--- config.mk ---
export PLATFORM = ihp-sg13g2
export DESIGN_NAME = cselector6_sched
export DESIGN_NICKNAME = d
export VERILOG_FILES = /design/src/rtl/csel_sched_pkg.sv /design/src/rtl/csel_credit_ctr.sv /design/src/rtl/cselector6_sched.sv
export SDC_FILE = /design/constraint.sdc
export NUM_CORES = 1
export LEC_CHECK = 0
export BUFFER_PORTS_ARGS = -buffer_cell sg13g2_buf_2
export CAP_MARGIN = 20
export CORE_ASPECT_RATIO = 1.2
export CORE_MARGIN = 20
export CORE_UTILIZATION = 58
export DETAILED_ROUTE_END_ITERATION = 8
export GPL_TIMING_DRIVEN = 1
export HOLD_SLACK_MARGIN = 0.03
export PLACE_DENSITY = 0.87
export SYNTH_ARGS = -nofsm -noshare
export SYNTH_HDL_FRONTEND = slang
export SYNTH_HIERARCHICAL = 1
export SYNTH_SLANG_ARGS = --single-unit
export TNS_END_PERCENT = 100
--- constraint.sdc ---
create_clock -name clk -period 2.7 [get_ports clk]
set_input_delay 0.54 -clock clk [delete_from_list [all_inputs] [get_ports clk]]
set_output_delay 0.54 -clock clk [all_outputs]
set_load 0.005 [all_outputs]
--- src/rtl/csel_sched_pkg.sv ---
// rtl/csel_sched_pkg.sv - shared types, constants and round-robin pick for the 6-way selector scheduler
package csel_sched_pkg;

  localparam int NUM_PORTS   = 6;
  localparam int IDX_W       = 3;
  localparam int CREDIT_W    = 4;
  localparam int CREDIT_INIT = 4;
  localparam int TIMEOUT     = 255;
  localparam int WD_W        = 8;

  typedef enum logic [1:0] {
    IDLE = 2'd0,
    ARM  = 2'd1,
    WAIT = 2'd2
  } state_e;

  typedef struct packed {
    logic                 valid;
    logic [NUM_PORTS-1:0] onehot;
    logic [IDX_W-1:0]     idx;
  } pick_t;

  // First eligible port searching ptr, ptr+1, ... modulo NUM_PORTS.
  function automatic pick_t rr_pick(input logic [NUM_PORTS-1:0] elig,
                                    input logic [IDX_W-1:0]     ptr);
    pick_t       res;
    int unsigned k;
    res = '0;
    for (int i = 0; i < NUM_PORTS; i++) begin
      k = int'(ptr) + i;
      if (k >= NUM_PORTS) k = k - NUM_PORTS;
      if (!res.valid && elig[k]) begin
        res.valid     = 1'b1;
        res.onehot    = '0;
        res.onehot[k] = 1'b1;
        res.idx       = IDX_W'(k);
      end
    end
    return res;
  endfunction

endpackage

--- src/rtl/csel_credit_ctr.sv ---
// rtl/csel_credit_ctr.sv - per-port saturating credit counter with return/consume inputs
module csel_credit_ctr
  import csel_sched_pkg::*;
#(
  parameter int CW    = CREDIT_W,
  parameter int CINIT = CREDIT_INIT
) (
  input  logic          clk,
  input  logic          rstn,
  input  logic          ret_i,
  input  logic          consume_i,
  output logic [CW-1:0] count_o,
  output logic          overflow_o,
  output logic          nonzero_o
);

  localparam logic [CW-1:0] CMAX  = '1;
  localparam logic [CW-1:0] CLOAD = CW'(CINIT);

  logic [CW-1:0] count_q;

  // A return that lands on a full counter is dropped and reported; simultaneous
  // return and consume cancel out.
  assign overflow_o = ret_i & ~consume_i & (count_q == CMAX);
  assign nonzero_o  = (count_q != '0);
  assign count_o    = count_q;

  // Credit register: +1 on lone return, -1 on lone consume, held at both bounds.
  always_ff @(posedge clk) begin
    if (!rstn) begin
      count_q <= CLOAD;
    end else if (ret_i && !consume_i && count_q != CMAX) begin
      count_q <= count_q + 1'b1;
    end else if (consume_i && !ret_i && count_q != '0) begin
      count_q <= count_q - 1'b1;
    end
  end

endmodule

--- src/rtl/cselector6_sched.sv ---
// rtl/cselector6_sched.sv - round-robin credit-aware select generator for a 6-way click selector
module cselector6_sched
  import csel_sched_pkg::*;
#(
  parameter int CREDIT_W_P    = CREDIT_W,
  parameter int CREDIT_INIT_P = CREDIT_INIT,
  parameter int TIMEOUT_P     = TIMEOUT
) (
  input  logic                           clk,
  input  logic                           rstn,
  input  logic [NUM_PORTS-1:0]           i_enable,
  input  logic                           i_fire,
  input  logic [NUM_PORTS-1:0]           i_credit_ret,
  output logic [NUM_PORTS-1:0]           o_select,
  output logic                           o_drive_en,
  output logic [NUM_PORTS*CREDIT_W_P-1:0] o_credit,
  output logic                           o_timeout,
  output logic                           o_cred_err
);

  localparam logic [WD_W-1:0] WD_LIMIT = WD_W'(TIMEOUT_P);
  localparam logic [WD_W-1:0] WD_LAST  = WD_W'(TIMEOUT_P - 1);

  state_e                 state_q;
  logic [NUM_PORTS-1:0]   sel_q;
  logic [IDX_W-1:0]       sel_idx_q;
  logic                   drv_q;
  logic [IDX_W-1:0]       rr_q;
  logic [WD_W-1:0]        wd_q;
  logic                   timeout_q;
  logic                   cred_err_q;

  logic [NUM_PORTS-1:0]   nonzero;
  logic [NUM_PORTS-1:0]   ovf;
  logic [NUM_PORTS-1:0]   elig;
  logic [NUM_PORTS-1:0]   consume;
  logic                   fire_acc;
  logic [IDX_W-1:0]       rr_next;
  pick_t                  pick;

  // Only a fire seen while a token is in flight counts; anywhere else it is dropped.
  assign fire_acc = (state_q == WAIT) && i_fire;
  assign consume  = fire_acc ? sel_q : '0;
  assign elig     = i_enable & nonzero;
  assign pick     = rr_pick(elig, rr_q);
  assign rr_next  = (sel_idx_q == IDX_W'(NUM_PORTS - 1)) ? '0 : sel_idx_q + 1'b1;

  genvar g;
  generate
    for (g = 0; g < NUM_PORTS; g++) begin : g_cred
      csel_credit_ctr #(
        .CW    (CREDIT_W_P),
        .CINIT (CREDIT_INIT_P)
      ) u_ctr (
        .clk        (clk),
        .rstn       (rstn),
        .ret_i      (i_credit_ret[g]),
        .consume_i  (consume[g]),
        .count_o    (o_credit[g*CREDIT_W_P +: CREDIT_W_P]),
        .overflow_o (ovf[g]),
        .nonzero_o  (nonzero[g])
      );
    end
  endgenerate

  // Token FSM: pick in IDLE, pulse drive in ARM, hold select in WAIT until fire.
  always_ff @(posedge clk) begin
    if (!rstn) begin
      state_q    <= IDLE;
      sel_q      <= '0;
      sel_idx_q  <= '0;
      drv_q      <= 1'b0;
      rr_q       <= '0;
      wd_q       <= '0;
      timeout_q  <= 1'b0;
      cred_err_q <= 1'b0;
    end else begin
      if (|ovf) cred_err_q <= 1'b1;
      case (state_q)
        IDLE: begin
          if (pick.valid) begin
            sel_q     <= pick.onehot;
            sel_idx_q <= pick.idx;
            drv_q     <= 1'b1;
            state_q   <= ARM;
          end
        end
        ARM: begin
          drv_q   <= 1'b0;
          wd_q    <= '0;
          state_q <= WAIT;
        end
        WAIT: begin
          if (i_fire) begin
            sel_q   <= '0;
            rr_q    <= rr_next;
            wd_q    <= '0;
            state_q <= IDLE;
          end else if (wd_q != WD_LIMIT) begin
            // Watchdog stops at the limit so it never wraps and re-arms.
            wd_q <= wd_q + 1'b1;
            if (wd_q == WD_LAST) timeout_q <= 1'b1;
          end
        end
        default: begin
          state_q <= IDLE;
          sel_q   <= '0;
          drv_q   <= 1'b0;
        end
      endcase
    end
  end

  assign o_select   = sel_q;
  assign o_drive_en = drv_q;
  assign o_timeout  = timeout_q;
  assign o_cred_err = cred_err_q;

  // The selector must never see two destinations at once.
  a_sel_onehot0: assert property (@(posedge clk) $onehot0(o_select));

endmodule

==> key figures <==
Outcome
  – Status: complete, no violations

Routing
  – DRT iter0 DRCs: 364
  – Vias per cell: 6.56
  – DR WL/cell: 23.6 um
  – Routed WL: 16.2 mm
  – Remaining antenna violation count: 0
  – Via count: 4497
  – Drt pass-1 iters: 4
  – DRC Markers: 0

Synthesis
  – Yosys reg bits: 49
  – Top cells by count, synth: 58 x a21oi_1, 51 x nand2_1, 50 x nor2_1, 49 x dfrbpq_1, 41 x o21ai_1
  – Leading post-synthesis cells by cell area: dfrbpq_1 31%, a21oi_1 6.8%, o21ai_1 4.8%
  – Top cell type's share of synthesized area: 0.310
  – Yosys warning count: 9
  – Most common cell in the synthesized netlist: a21oi_1
  – Synth area leader: dfrbpq_1
  – Cell count after synthesis: 568
  – Post-Syn Area: 7750 um2
  – Post-Syn Area per Cell: 13.7 um2
  – Sequential fraction of the synthesis area: 0.310
  – Primary FF master, synth: dfrbpq_1
  – Netlist cell types: 33

Placement
  – Port bufs: 47
  – Placed instance count: 669
  – Place WS: 0.520 ns
  – Area post-placement: 8390 um2
  – Post-detail-place hpwl: 13.0 mm
  – RD Place Congestion: 0.499

Floorplan
  – Num tapcells: 0
  – Initial cell density of the core: 0.610
  – Die X: 146 um
  – Core area: 12700 um2
  – # IOs: 48
  – Die Y: 167 um
  – Die area: 24300 um2
  – Row cnt: 32

Power and ir drop
  – Worst VDD drop: 1870 uV
  – Pint: 1.27 mW
  – Sw Ratio: 0.222
  – LEAKAGE: 296 nW
  – Comb pwr share: 0.182
  – Clock share of power: 0.185
  – NetSw: 0.362 mW
  – PD cells: 191 nW/um2
  – Total power: 1.63 mW
  – Sequential share of power: 0.633

Worst hold path
  – Type of the tightest min-delay check: register to register
  – Hold Path End: o_drive_en$_SDFFE_PN0P_
  – HP Start: o_drive_en$_SDFFE_PN0P_
  – WHS Path Cells: 2

CTS
  – Post-CTS sizing: 0
  – H-tree depth: 3
  – Clock Path Buffers: 2
  – Total CTS buffers: 9
  – CTS clock-pin slew for the worst setup and hold paths: 0.05 ns
  – Postcts setup bufs: 0
  – Hold-fix buffers, CTS: 0
  – Clk Latency, worst-skew pair: 0.23 ns
  – Clock Tree Root: buf_4
  – Num Clock Sinks: 49
  – CTS tree: done

Timing
  – Fin. Hold Viols: 0
  – Max-fanout violation count: 0
  – Clk_skew: 0.00646 ns
  – Max Freq: 454 MHz
  – Setup violators final: 0
  – Actual slew at the worst max-slew pin: 0.419 ns
  – Unrepaired setup endpoints after global routing: false
  – Tcrit/Tclk final: 0.816
  – Final setup margin: 0.496 ns
  – Max Transition Viols Final: 0
  – Min Tclk post-route: 2.20 ns
  – Setup total negative slack: 0 ns
  – Max_slew headroom: 0.833

Global route
  – Number of global-route vias before repair: 4165
  – Largest net degree at the start of global routing: 9
  – First-pass GRT wire length: 25.8 mm
  – Initial antenna violation count: 0
  – GR Overflow Total: 0
  – Overall routing resource usage: 0.0893

Critical path
  – R2R depth: 10
  – Nature of the critical path startpoint: register
  – Worst R2R Setup Slack: 0.50 ns
  – CP Class: register to register
  – Capturing point of the worst reg2reg path: o_select[5]$_SDFFE_PN0P_
  – FF-to-FF Start: rr_q[2]$_SDFFE_PN0P_
  – CP max FO: 8
  – Crit. End Element: register
  – Crit path DAT: 2.32 ns
  – Req. time, crit path: 2.82 ns

Layout
  – Diodes inserted: 0
  – Layout Nets: 695
  – Fin area: 8560 um2
  – Layout area overhead: 10.4%
  – Share of cells above drive strength 1: 0.109
  – Finished Layout Cells: 685

Run
  – Max-Cap Viols: 0
cells in the final DEF, fill, tap and decap left out:
cell type	n
tiehi	49
mux4_1	6
a221oi_1	12
or4_1	7
o21ai_1	41
or2_1	13
and3_1	8
nand2_1	51
nor2b_1	17
nand2b_1	27
dfrbpq_1	49
nor3_1	18
mux2_1	16
inv_1	24
nor2b_2	12
xnor2_1	3
mux2_2	6
nand2_2	1
buf_1	47
nor2_1	50
nand3b_1	16
buf_4	9
a21o_1	16
xor2_1	3
nand4_1	8
nand3_1	23
a21oi_1	58
and2_1	18
nor4_1	4
buf_2	47
a22oi_1	24
and4_1	2
logic make-up after synthesis:
logic type             count (synthesis)  share of synthesized area
buffers and inverters                 52                     0.0679
AO/OA/AOI/OAI                        151                      0.198
XOR/XNOR                               6                     0.0112
other                                  7                    0.00655
flip-flops                            49                      0.310
multiplexers                          28                     0.0824
AND/OR/NAND/NOR                      275                      0.324
critical path: stages, from the launching register on:
cell	delay [ns]
dfrbpq_1	0.23
buf_1	0.22
inv_1	0.20
buf_1	0.20
mux2_1	0.19
a22oi_1	0.11
a221oi_1	0.25
nand2_1	0.10
a221oi_1	0.34
and2_1	0.17
a21o_1	0.07
layer usage:
metal	vias to the layer above	wire, um	share of wire	GRT usage
Metal4	6	1300	0.080	0.00506
Metal2	2006	8500	0.53	0.244
Metal5	-	24	0.0015	0
Metal1	2235	-	-	-
Metal3	250	6370	0.39	0.123
sequential cells by signal, summed over array words and instances, names as in the netlist:
signal                count
state_q                   2
o_timeout                 1
o_cred_err                1
o_drive_en                1
o_select                  6
sel_idx_q                 3
rr_q                      3
wd_q                      8
g_cred.u_ctr/count_o     24
layout make-up:
| cell class | count | area (um2) |
|---|---|---|
| sequential | 49 | 2400 |
| timing repair buffer | 94 | 767 |
| fill | 677 | 4150 |
| inverter | 17 | 92.5 |
| clock buffer | 9 | 131 |
| multi-input combinational | 460 | 4780 |
| clock inverter | 7 | 38.1 |
| tie | 49 | 356 |
through the flow:
step	util	hold WS [ns]
after floorplan	-	0.269
after CTS	0.673	0.315
final	0.673	0.310
after global placement	0.660	0.285
after global routing	0.673	0.329
after detailed placement	0.660	0.300
worst max-delay path by stage:
stage	start	to	slack, ns	cells past startpoint
finish	rr_q[2]$_SDFFE_PN0P_	o_select[5]$_SDFFE_PN0P_	0.50	10
floorplan	g_cred[2].u_ctr/count_o[0]$_SDFFE_PN0P_	o_select[5]$_SDFFE_PN0P_	0.79	11
CTS	rr_q[2]$_SDFFE_PN0P_	o_select[5]$_SDFFE_PN0P_	0.53	10
global route	rr_q[2]$_SDFFE_PN0P_	o_select[5]$_SDFFE_PN0P_	0.37	10
detailed placement	i_enable[4]	o_select[5]$_SDFFE_PN0P_	0.52	9
global placement	i_enable[2]	o_select[5]$_SDFFE_PN0P_	0.58	9
power by group through the flow:
stage               combinational (mW)  sequential [mW]  clock (mW)
floorplan                        0.209             1.05           0
global placement                 0.281             1.05           0
detailed placement               0.292             1.05           0
CTS                              0.293             1.03       0.308
global route                     0.327             1.04       0.332
finish                           0.298             1.03       0.301
No activity file was read; power rests on OpenSTA's default activity.
